## src/rtl/reg_bank_pkg.sv

```systemverilog
// Shared constants and helpers for the reg_bank register file.
package reg_bank_pkg;

    localparam int DEF_WIDTH = 16;
    localparam int DEF_DEPTH = 8;

    // Bits needed to hold an occupancy value from 0 up to and including depth.
    function automatic int count_width(input int depth);
        return $clog2(depth + 1);
    endfunction

endpackage

```

## src/rtl/reg_bank_cell.sv

```systemverilog
// One storage entry of reg_bank: data register plus valid flag.
// Clear has priority over load; rst is asynchronous and active-high.
module reg_cell
    import reg_bank_pkg::*;
#(
    parameter int WIDTH = DEF_WIDTH
) (
    input  logic             clk,
    input  logic             rst,
    input  logic             load,
    input  logic             clear,
    input  logic [WIDTH-1:0] d,
    output logic [WIDTH-1:0] q,
    output logic             valid
);

    // NOTE: sequential state uses non-blocking assignments so every flop samples pre-edge values.
    always_ff @(posedge clk or posedge rst) begin
        if (rst) begin
            q     <= '0;
            valid <= 1'b0;
        end else if (clear) begin
            q     <= '0;
            valid <= 1'b0;
        end else if (load) begin
            q     <= d;
            valid <= 1'b1;
        end
    end

endmodule

```

## src/rtl/reg_bank.sv

```systemverilog
// Multi-entry register bank: one write port, two registered read ports, valid tracking.
// Optional build macro REG_BANK_BYPASS_EN enables write-through forwarding on both read ports.
module reg_bank
    import reg_bank_pkg::*;
#(
    parameter int  WIDTH = DEF_WIDTH,
    parameter int  DEPTH = DEF_DEPTH,
    localparam int AW    = $clog2(DEPTH),
    localparam int CW    = count_width(DEPTH)
) (
    input  logic             clk,
    input  logic             rst,
    input  logic             rin,
    input  logic [AW-1:0]    waddr,
    input  logic [WIDTH-1:0] Datain,
    input  logic             clr,
    input  logic             ren_a,
    input  logic [AW-1:0]    raddr_a,
    output logic [WIDTH-1:0] Dataout_a,
    output logic             valid_a,
    input  logic             ren_b,
    input  logic [AW-1:0]    raddr_b,
    output logic [WIDTH-1:0] Dataout_b,
    output logic             valid_b,
    output logic [CW-1:0]    count,
    output logic             full
);

    // The address space is padded to a power of two; slots past DEPTH read as zero/invalid
    // and never decode a write, which handles out-of-range addresses without compares.
    localparam int SLOTS = 2 ** AW;

    logic [WIDTH-1:0] q_pad [SLOTS];
    logic [SLOTS-1:0] v_pad;
    logic [SLOTS-1:0] ld_pad;

    for (genvar i = 0; i < SLOTS; i++) begin : g_slot
        if (i < DEPTH) begin : g_cell
            assign ld_pad[i] = rin && (waddr == AW'(i));
            reg_cell #(.WIDTH(WIDTH)) u_cell (
                .clk   (clk),
                .rst   (rst),
                .load  (ld_pad[i]),
                .clear (clr),
                .d     (Datain),
                .q     (q_pad[i]),
                .valid (v_pad[i])
            );
        end else begin : g_pad
            assign ld_pad[i] = 1'b0;
            assign q_pad[i]  = '0;
            assign v_pad[i]  = 1'b0;
        end
    end

    logic [WIDTH-1:0] rd_a, rd_b;
    logic             rv_a, rv_b;

    // NOTE: each always_comb output is given a value first on every path, so no latch is inferred.
    always_comb begin
        rd_a = q_pad[raddr_a];
        rv_a = v_pad[raddr_a];
        rd_b = q_pad[raddr_b];
        rv_b = v_pad[raddr_b];
`ifdef REG_BANK_BYPASS_EN
        if (clr) begin
            rd_a = '0;
            rv_a = 1'b0;
        end else if (ld_pad[raddr_a]) begin
            rd_a = Datain;
            rv_a = 1'b1;
        end
        if (clr) begin
            rd_b = '0;
            rv_b = 1'b0;
        end else if (ld_pad[raddr_b]) begin
            rd_b = Datain;
            rv_b = 1'b1;
        end
`endif
    end

    always_ff @(posedge clk or posedge rst) begin
        if (rst) begin
            Dataout_a <= '0;
            valid_a   <= 1'b0;
            Dataout_b <= '0;
            valid_b   <= 1'b0;
        end else begin
            if (ren_a) begin
                Dataout_a <= rd_a;
                valid_a   <= rv_a;
            end
            if (ren_b) begin
                Dataout_b <= rd_b;
                valid_b   <= rv_b;
            end
        end
    end

    // Occupancy only rises when an in-range write lands on an invalid entry, so it caps at DEPTH.
    logic wr_new;
    assign wr_new = |(ld_pad & ~v_pad);

    always_ff @(posedge clk or posedge rst) begin
        if (rst) begin
            count <= '0;
        end else if (clr) begin
            count <= '0;
        end else if (wr_new) begin
            count <= count + CW'(1);
        end
    end

    assign full = (count == CW'(DEPTH));

endmodule

```

## config.mk

```make
export PLATFORM = ihp-sg13g2
export DESIGN_NAME = reg_bank
export DESIGN_NICKNAME = d
export VERILOG_FILES = /design/src/rtl/reg_bank_pkg.sv /design/src/rtl/reg_bank_cell.sv /design/src/rtl/reg_bank.sv
export SDC_FILE = /design/constraint.sdc
export NUM_CORES = 1
export LEC_CHECK = 0
export ABC_AREA = 1
export BUFFER_PORTS_ARGS = -buffer_cell sg13g2_buf_2
export CORE_MARGIN = 20
export CORE_UTILIZATION = 45
export CTS_BUF_LIST = sg13g2_buf_4
export DETAILED_ROUTE_END_ITERATION = 10
export GPL_TIMING_DRIVEN = 0
export SLEW_MARGIN = 20
export SYNTH_ARGS = -nofsm -noshare
export SYNTH_HDL_FRONTEND = slang
export SYNTH_SLANG_ARGS = --single-unit
```

## constraint.sdc

```tcl
create_clock -name clk -period 11.5 [get_ports clk]
set_input_delay 2.3 -clock clk [delete_from_list [all_inputs] [get_ports clk]]
set_output_delay 2.3 -clock clk [all_outputs]
set_load 0.02 [all_outputs]
```

==> flow_metrics.env, run 1 <==
export IMPL_min_period_over_period_pct=29.3
export IMPL_worstSetupPathType="in -> reg"
export IMPL_routedWlPerCell_um=35.5
export IMPL_synth_top_area_cell="dfrbpq_1"
export IMPL_final_hold_violation_count=0
export IMPL_finalNonFillerCells=1388
export IMPL_first_pass_iters=5
export IMPL_synthTopCellsByArea="dfrbpq_1 (50%), o21ai_1 (14%), nand3_1 (8.5%), a21oi_1 (7.8%), nand2_1 (7.2%)"
export IMPL_antenna_found_initial=0
export IMPL_root_buffer="buf_4"
export IMPL_cts_buffers=49
export IMPL_grt_max_degree=17
export IMPL_slew_violations=0
export IMPL_rsz0062_at_grt="false"
export IMPL_synth_nets=1183
export IMPL_relSlewSlack_pct=87.9
export IMPL_power_leakage_nw=1180
export IMPL_worstSkewPairLatency_ns=0.41
export IMPL_hold_class="reg -> reg"
export IMPL_clk_pin_slew_ns=0.04
export IMPL_routed_wl_um=49300
export IMPL_syn_mean_instance_area_um2=14.7
export IMPL_p_sw_mw=0.287
export IMPL_core_area_um2=36600
export IMPL_final_core_util_pct=52.1
export IMPL_p_per_area_nw_per_um2=71.5
export IMPL_die_y_um=234
export IMPL_endpoint="Dataout_b[3]"
export IMPL_dieArea_um2=54600
export IMPL_register_area_um2=8520
export IMPL_arrival_ns=3.64
export IMPL_dp_hpwl_um=40900
export IMPL_drv_cap=0
export IMPL_vias=9485
export IMPL_drv_fanout=1
export IMPL_port_buffers=60
export IMPL_track_usage_pct=11.9
export IMPL_netlist_instances=1152
export IMPL_io_pin_count=70
export IMPL_setup_viol=0
export IMPL_cts_tree="done"
export IMPL_ctsResizeCount=0
export IMPL_start_util_pct=46.2
export IMPL_ys_ff_latch=174
export IMPL_crit_start="raddr_b[2]"
export IMPL_grt_pass1_wl_um=71200
export IMPL_clkPwrFrac_pct=23.6
export IMPL_antenna_left=0
export IMPL_taps=0
export IMPL_critPathLaunchType="primary input"
export IMPL_syn_to_final_growth_pct=12.7
export IMPL_htreeDepth=5
export IMPL_finalCriticalPeriod_ns=3.36
export IMPL_multi_input_area_um2=6790
export IMPL_tightest_slew_ns=0.304
export IMPL_internal_power_mw=1.07
export IMPL_ctsHoldBuffers=0
export IMPL_clockBufferDepth=3
export IMPL_worstPathRequired_ns=11.78
export IMPL_status="finished with violations"
export IMPL_pwr_share_seq_pct=64.4
export IMPL_cp_end_kind="register"
export IMPL_drtIter0Drc=758
export IMPL_rr_endpoint="count[2]"
export IMPL_synth_top_area_share_pct=50.5
export IMPL_fill_cells=2138
export IMPL_antenna_cells=0
export IMPL_drive_gt1_share_pct=15.6
export IMPL_dp_cells=1325
export IMPL_r2r_start="g_slot[0].g_cell.u_cell.valid"
export IMPL_synth_cell_area_um2=16900
export IMPL_grt_pass1_vias=9386
export IMPL_finClkSkew_ns=0.0116
export IMPL_rrSetupSlack_ns=10.61
export IMPL_sw_frac_of_total_pct=21.1
export IMPL_gp_congestion=0.500
export IMPL_die_w_um=234
export IMPL_worst_ir_drop_vdd_v=0.00117
export IMPL_post_cts_setup_buffers=0
export IMPL_drc=0
export IMPL_viasPerCell=6.83
export IMPL_row_count=50
export IMPL_synth_warnings=1
export IMPL_ys_seq_area_share_pct=50.5
export IMPL_fin_nets=1407
export IMPL_clkSinkCount=174
export IMPL_yosysUniqueCellTypes=16
export IMPL_path_max_fanout=8
export IMPL_combPwrFrac_pct=12.0
export IMPL_violations="max-fanout violations"
export IMPL_gr_total_overflow=0
export IMPL_holdWs_ns=0.293
export IMPL_power_mw=1.36
export IMPL_reg2reg_depth=7
export IMPL_max_freq_ghz=0.297
export IMPL_tns_ns=0
-- final cells by class --
cell class / instances / area share (%)
Sequential cell: 174 / 44.8
Multi-Input combinational cell: 778 / 35.7
Inverter: 110 / 3.21
Clock buffer: 49 / 3.74
Buffer: 90 / 5.03
Clock inverter: 14 / 0.400
Timing Repair Buffer: 173 / 7.17
-- how the worst min path moves through the flow --
stage               cells past startpoint                            end  slack (ns)                     startpoint
finish                                  2  g_slot[6].g_cell.u_cell.q[12]        0.29  g_slot[6].g_cell.u_cell.q[12]
global route                            2   g_slot[6].g_cell.u_cell.q[6]        0.31   g_slot[6].g_cell.u_cell.q[6]
CTS                                     2   g_slot[6].g_cell.u_cell.q[9]        0.30   g_slot[6].g_cell.u_cell.q[9]
detailed placement                      2  g_slot[6].g_cell.u_cell.q[12]        0.28  g_slot[6].g_cell.u_cell.q[12]
global placement                        2   g_slot[6].g_cell.u_cell.q[6]        0.28   g_slot[6].g_cell.u_cell.q[6]
floorplan                               2  g_slot[6].g_cell.u_cell.q[10]        0.27  g_slot[6].g_cell.u_cell.q[10]
-- registers in the layout (all words and copies together) (netlist names) --
signal,flops
count,4
Dataout_b,16
valid_a,1
Dataout_a,16
g_slot.g_cell.u_cell.q,128
g_slot.g_cell.u_cell.valid,8
valid_b,1
-- per-stage QoR --
stage          instance area, um^2  setup slack, ns
6_report                     19000             8.14
5_1_grt                      19000             8.13
4_1_cts                      19000             8.17
3_5_place_dp                 18300             7.78
3_3_place_gp                 17400             4.85
2_1_floorplan                16900             6.04
-- cells by family after synthesis --
logic type / Yosys count / share of synthesized area, %
AND/OR/NAND/NOR: 366 / 18.1
AO/OA/AOI/OAI: 412 / 22.1
buffers and inverters: 200 / 9.29
flip-flops: 174 / 50.5
-- metal layers --
| layer | vias to the layer above | wire length [um] | track usage (%) | share of wire (%) |
|---|---|---|---|---|
| Metal4 | 31 | 6170 | 2.48 | 13 |
| Metal2 | 4351 | 21000 | 27.5 | 43 |
| Metal3 | 593 | 22000 | 18.9 | 45 |
| Metal1 | 4510 | - | - | - |
| Metal5 | - | 171 | 0 | 0.35 |
-- layout by cell type (no fill, tap or decap) --
cell      instances
o21ai_1         266
dfrbpq_1        174
nand2_1         167
nand3_1         158
a21oi_1         146
buf_1           132
inv_1           117
buf_2           107
buf_4            68
nand2_2          23
nor2_1            9
inv_2             7
buf_8             5
nor2_2            5
nor3_1            3
nor2b_2           1
-- worst max-delay path: stages --
cell	delay (ns)
buf_2	0.11
inv_2	0.07
buf_4	0.11
buf_1	0.22
buf_4	0.17
buf_1	0.23
o21ai_1	0.14
nand3_1	0.06
nand3_1	0.16
nand2_1	0.07
-- synth_stat cells --
library cell  instances
o21ai_1             266
dfrbpq_1            174
nand2_1             167
nand3_1             158
a21oi_1             146
inv_1               103
buf_2                47
nand2_2              23
buf_1                19
buf_4                19
nor2_1                9
inv_2                 7
buf_8                 5
nor2_2                5
nor3_1                3
nor2b_2               1
-- power groups by stage --
stage / clock network, mW / registers, mW / logic [mW]
floorplan: 0 / 0.900 / 0.0839
global placement: 0 / 0.896 / 0.144
detailed placement: 0 / 0.887 / 0.161
CTS: 0.319 / 0.877 / 0.161
global route: 0.346 / 0.879 / 0.178
finish: 0.321 / 0.877 / 0.164
Note: power is estimated with default switching activity, not from simulation.
==> inputs of run 2 (changes only) <==
- PLACE_DENSITY: not set -> 0.66
- clock period: 11.5 -> 2.7 ns (I/O delays scaled with it)
==> run 2 against run 1 <==
The run still ends with max-fanout violations unresolved; critical path type unchanged; clock skew increased by 0.016 ns; final cell count unchanged; routed wire length decreased by 0.17%; cell area about the same; count of clock-buffer cells in the layout unchanged; core utilization about the same; first-iteration DRC count decreased by 3.8%; largest cell class unchanged; power increased to 4.3 times the previous value.
==> flow_metrics.env, run 2 (synthesis results as in run 1) <==
export IMPL_place_ws_ns=0.725
export IMPL_post_cts_setup_buffers=0
export IMPL_worstPathRequired_ns=2.97
export IMPL_htreeDepth=5
export IMPL_core_area_um2=36600
export IMPL_grt_pass1_vias=9361
export IMPL_finClkSkew_ns=0.0273
export IMPL_ctsHoldBuffers=0
export IMPL_slew_violations=0
export IMPL_final_hold_violation_count=0
export IMPL_holdPathStages=2
export IMPL_worst_slack_ns=1.11
export IMPL_cp_end_kind="register"
export IMPL_regMostFlops="g_slot.g_cell.u_cell.q"
export IMPL_routedWlPerCell_um=35.5
export IMPL_finalCriticalPeriod_ns=1.59
export IMPL_crit_start="raddr_b[2]"
export IMPL_max_freq_ghz=0.629
export IMPL_mostFrequentLayoutCells="o21ai_1 (266), dfrbpq_1 (174), nand2_1 (167)"
export IMPL_dp_hpwl_um=40800
export IMPL_largest_register_ffs=128
export IMPL_top_regs="g_slot.g_cell.u_cell.q (128), Dataout_a (16), Dataout_b (16)"
export IMPL_relSlewSlack_pct=87.5
export IMPL_routed_wl_um=49200
export IMPL_critPathLaunchType="primary input"
export IMPL_drv_cap=0
export IMPL_holdWs_ns=0.292
export IMPL_slowest_stage="buf_1"
export IMPL_setup_viol=0
export IMPL_reg2reg_depth=7
export IMPL_drive_gt1_share_pct=15.6
export IMPL_worstSetupPathType="in -> reg"
export IMPL_grt_max_degree=17
export IMPL_wl_metal4_um=6510
export IMPL_final_core_util_pct=52.1
export IMPL_io_pin_count=70
export IMPL_hold_class="reg -> reg"
export IMPL_first_pass_iters=5
export IMPL_vias=9454
export IMPL_arrival_ns=1.86
export IMPL_dieArea_um2=54600
export IMPL_drc=0
export IMPL_start_util_pct=46.2
export IMPL_ctsResizeCount=0
export IMPL_viasPerCell=6.81
export IMPL_hp_start="Dataout_a[5]"
export IMPL_power_mw=5.81
export IMPL_drtIter0Drc=729
export IMPL_clkSinkCount=174
export IMPL_clk_pin_slew_ns=0.04
export IMPL_antenna_left=0
export IMPL_grt_pass1_wl_um=71300
export IMPL_worst_ir_drop_vdd_v=0.00485
export IMPL_die_w_um=234
export IMPL_gp_congestion=0.502
export IMPL_wl_metal2_um=21000
export IMPL_cts_tree="done"
export IMPL_gr_total_overflow=0
export IMPL_p_per_area_nw_per_um2=305
export IMPL_worstSkewPairLatency_ns=0.42
export IMPL_antenna_cells=0
export IMPL_track_usage_pct=11.9
export IMPL_min_period_over_period_pct=58.9
export IMPL_antenna_found_initial=0
export IMPL_critPathMaxStageDelay_ns=0.23
export IMPL_taps=0
export IMPL_path_cells="buf_2 -> inv_2 -> buf_4 -> buf_1 -> buf_4 -> buf_1 -> o21ai_1 -> nand3_1 -> nand3_1 -> nand2_1"
export IMPL_timing_critical_path_buf_inv=6
export IMPL_clockBufferDepth=3
export IMPL_tightest_slew_ns=0.314
export IMPL_layout_commonest_cell="o21ai_1"
export IMPL_port_buffers=60
export IMPL_die_y_um=234
export IMPL_r2r_start="g_slot[0].g_cell.u_cell.valid"
export IMPL_violations="max-fanout violations"
export IMPL_drv_fanout=1
export IMPL_tns_ns=0
export IMPL_wl_metal3_um=21700
export IMPL_status="finished with violations"
export IMPL_row_count=50
export IMPL_power_leakage_nw=1170
export IMPL_cts_buffers=49
export IMPL_path_max_fanout=8
export IMPL_root_buffer="buf_4"
export IMPL_worstSetupPathDepth=10
export IMPL_fin_nets=1407
export IMPL_syn_to_final_growth_pct=12.8
export IMPL_cp_top_family="buffers and inverters"
export IMPL_rsz0062_at_grt="false"
==> run 2: layer usage <==
layer / global-route usage [%] / up-vias / share of wire [%]
Metal2: 27.3 / 4347 / 43
Metal5: 0.0696 / - / 0.22
Metal1: - / 4513 / -
Metal3: 18.6 / 580 / 44
Metal4: 3.04 / 14 / 13
==> run 2: where the power goes <==
| part | total [mW] | internal [mW] | switching (mW) |
|---|---|---|---|
| Sequential | 3.73 | 3.68 | 0.0564 |
| Clock | 1.38 | 0.681 | 0.696 |
| Combinational | 0.697 | 0.215 | 0.482 |
==> run 2: path summary, 6_finish.rpt <==
path                                                end  slack [ns]
min                                        Dataout_a[5]        0.29
max                                       Dataout_b[15]        1.11
min in group asynchronous  g_slot[7].g_cell.u_cell.q[8]        0.66
max in group asynchronous                       valid_b        1.13
min reg2reg                                Dataout_a[5]        0.29
max reg2reg                                    count[1]        1.78
==> run 2: worst min-delay path: stages (launching register included) <==
cell	delay [ns]
dfrbpq_1	0.18
nand2_1	0.04
nand2_1	0.04
==> run 2: final cells by class <==
cell class	instances	area, um^2
buffer	90	958
fill	2165	17500
sequential	174	8520
clock buffer	49	711
inverter	110	613
clock inverter	14	76.2
timing repair buffer	173	1360
multi-input combinational	778	6790
==> run 2: per-stage QoR <==
step / cells / instance area, um^2
after global routing: 1388 / 19000
after detailed placement: 1325 / 18300
after floorplan: 1152 / 16900
final: 1388 / 19000
after global placement: 1212 / 17400
after CTS: 1388 / 19000
==> inputs of run 3 (changes only) <==
- ABC_AREA: 1 -> 0
- PLACE_DENSITY: 0.66 -> not set
- clock period: 2.7 -> 1.5 ns (I/O delays scaled with it)
==> run 3 against run 2 <==
Critical path depth fell by 2; die area up 1.2%; critical path type unchanged; largest power group unchanged; the flow still finishes with violations (max-fanout violations); power up 70%; area after synthesis is 1.5% higher.
==> flow_metrics.env, run 3 <==
export IMPL_multi_input_area_um2=7410
export IMPL_worst_ir_drop_vdd_v=0.0172
export IMPL_routed_wl_um=41600
export IMPL_dp_cells=1047
export IMPL_synth_ff_type="dfrbpq_1"
export IMPL_setup_viol=0
export IMPL_core_area_um2=36800
export IMPL_antenna_cells=0
export IMPL_htreeDepth=5
export IMPL_reg2reg_depth=5
export IMPL_drive_gt1_share_pct=14.1
export IMPL_power_leakage_nw=1210
export IMPL_post_cts_setup_buffers=0
export IMPL_antenna_found_initial=0
export IMPL_holdPathStages=3
export IMPL_clkPwrFrac_pct=24.7
export IMPL_top_layer="Metal5"
export IMPL_port_buffers=41
export IMPL_drv_fanout=1
export IMPL_regMostFlops="g_slot.g_cell.u_cell.q"
export IMPL_clockBufferDepth=3
export IMPL_path_max_fanout=8
export IMPL_min_period_over_period_pct=91.4
export IMPL_status="finished with violations"
export IMPL_syn_to_final_growth_pct=10.5
export IMPL_worstPathRequired_ns=1.77
export IMPL_synth_nets=950
export IMPL_largest_register_ffs=128
export IMPL_finalNonFillerCells=1110
export IMPL_synth_most_common_cell="nand2_1"
export IMPL_layout_commonest_cell="nand2_1"
export IMPL_drtIter0Drc=589
export IMPL_synthTopCellsByArea="dfrbpq_1 (50%), mux4_1 (15%), nand2_1 (11%), a21oi_1 (11%), buf_8 (2.2%)"
export IMPL_relSlewSlack_pct=80.9
export IMPL_gp_congestion=0.473
export IMPL_tightest_slew_ns=0.480
export IMPL_critPathLaunchType="primary input"
export IMPL_violations="max-fanout violations"
export IMPL_hold_class="in -> reg"
export IMPL_yosysUniqueCellTypes=27
export IMPL_cp_end_kind="register"
export IMPL_wl_metal3_um=18900
export IMPL_wl_metal4_um=1640
export IMPL_die_y_um=235
export IMPL_cts_tree="done"
export IMPL_path_cells="buf_8 -> buf_8 -> buf_2 -> buf_4 -> buf_1 -> mux4_1 -> a21oi_1 -> a21oi_1"
export IMPL_netlist_instances=919
export IMPL_fin_nets=1129
export IMPL_ys_top_cells_by_count="nand2_1 (257), a21oi_1 (204), dfrbpq_1 (174)"
export IMPL_synth_warnings=1
export IMPL_finClkSkew_ns=0.0158
export IMPL_synth_top_area_cell="dfrbpq_1"
export IMPL_synth_cell_area_um2=17100
export IMPL_drc=0
export IMPL_wl_metal2_um=21100
export IMPL_io_pin_count=70
export IMPL_worstSkewPairLatency_ns=0.40
export IMPL_row_count=50
export IMPL_fill_cells=2062
export IMPL_ys_seq_area_share_pct=49.7
export IMPL_synth_top_area_share_pct=49.7
export IMPL_dp_hpwl_um=31900
export IMPL_clkSinkCount=174
export IMPL_clk_pin_slew_ns=0.05
export IMPL_cts_buffers=49
export IMPL_gr_total_overflow=0
export IMPL_ys_ff_latch=174
export IMPL_viasPerCell=6.86
export IMPL_sw_frac_of_total_pct=18.1
export IMPL_pwr_share_seq_pct=65.7
export IMPL_grt_pass1_vias=7888
export IMPL_routedWlPerCell_um=37.5
export IMPL_p_per_area_nw_per_um2=521
export IMPL_arrival_ns=1.64
export IMPL_drv_cap=0
export IMPL_internal_power_mw=8.07
export IMPL_root_buffer="buf_4"
export IMPL_taps=0
export IMPL_critPathMaxStageDelay_ns=0.30
export IMPL_rsz0062_at_grt="false"
export IMPL_worstSetupPathType="in -> reg"
export IMPL_slowest_stage="buf_1"
export IMPL_grt_pass1_wl_um=60700
export IMPL_register_area_um2=8520
export IMPL_antenna_left=0
export IMPL_combPwrFrac_pct=9.5
export IMPL_slew_violations=0
export IMPL_vias=7620
export IMPL_place_ws_ns=-0.428
export IMPL_syn_mean_instance_area_um2=18.6
export IMPL_dieArea_um2=55300
export IMPL_max_freq_ghz=0.729
export IMPL_worst_slack_ns=0.129
export IMPL_p_sw_mw=1.79
export IMPL_grt_max_degree=17
export IMPL_die_w_um=235
export IMPL_finalCriticalPeriod_ns=1.37
export IMPL_first_pass_iters=4
export IMPL_track_usage_pct=9.97
export IMPL_start_util_pct=46.5
export IMPL_final_hold_violation_count=0
export IMPL_top_regs="g_slot.g_cell.u_cell.q (128), Dataout_a (16), Dataout_b (16)"
export IMPL_mostFrequentLayoutCells="nand2_1 (257), a21oi_1 (204), dfrbpq_1 (174)"
[run 3: cell type report]
class	count	area share [%]
multi-input combinational	642	39.1
clock inverter	14	0.402
sequential	174	45.0
clock buffer	49	3.76
timing repair buffer	128	5.32
inverter	11	0.345
buffer	92	6.05
[run 3: path summary, 6_finish.rpt]
| check | start | to | slack (ns) |
|---|---|---|---|
| max | raddr_a[0] | Dataout_a[2] | 0.13 |
| min | clr | g_slot[4].g_cell.u_cell.q[0] | 0.14 |
| max reg2reg | g_slot[7].g_cell.u_cell.valid | count[3] | 0.45 |
| min reg2reg | Dataout_b[10] | Dataout_b[10] | 0.30 |
| max in group asynchronous | rst | g_slot[1].g_cell.u_cell.q[12] | 0.54 |
| min in group asynchronous | rst | g_slot[5].g_cell.u_cell.q[14] | 0.37 |
[run 3: worst max-delay path: cells and delay by family]
family	cells	cell delay (ns)
buffers and inverters	5	0.87
AOI/OAI and AO/OA	2	0.25
muxes	1	0.21
[run 3: power by group through the flow]
stage                     Combinational, mW  Clock [mW]  Sequential (mW)
after floorplan                       0.579           0             6.60
after global routing                  0.998        2.61             6.49
after global placement                0.848           0             6.57
after CTS                             0.936        2.41             6.49
final                                 0.939        2.44             6.48
after detailed placement              0.934           0             6.57
[run 3: metrics by stage]
| step | setup TNS, ns | total power [mW] | cell area [um^2] | util (%) | hold slack (ns) |
|---|---|---|---|---|---|
| final | 0 | 9.86 | 18900 | 51.4 | 0.144 |
| after global routing | 0 | 10.1 | 18900 | 51.4 | 0.117 |
| after CTS | 0 | 9.83 | 18900 | 51.4 | 0.121 |
| after detailed placement | -8.81 | 7.50 | 18100 | 49.3 | 0.287 |
| after global placement | -35.76 | 7.42 | 17500 | 47.5 | 0.285 |
| after floorplan | 0 | 7.18 | 17100 | - | 0.287 |
[run 3: layer usage]
metal	vias to the layer above	track usage, %
Metal1	3727	-
Metal2	3692	24.8
Metal3	191	15.9
Metal5	-	0
Metal4	10	0.183
[run 3: cells by family (layout without fill, tap and decap cells)]
kind of cell,after synthesis,in the layout,share of synthesized area (%)
buffers and inverters,103,294,7.03
multiplexers,73,73,15.8
AND/OR/NAND/NOR,357,357,16.1
flip-flops,174,174,49.7
AO/OA/AOI/OAI,212,212,11.4
[run 3: timing repair]
| item | CTS | global route |
|---|---|---|
| endpoints found under the setup margin | 1 | 1 |
| hold buffers | 0 | 0 |
| resized for setup | 1 | 1 |
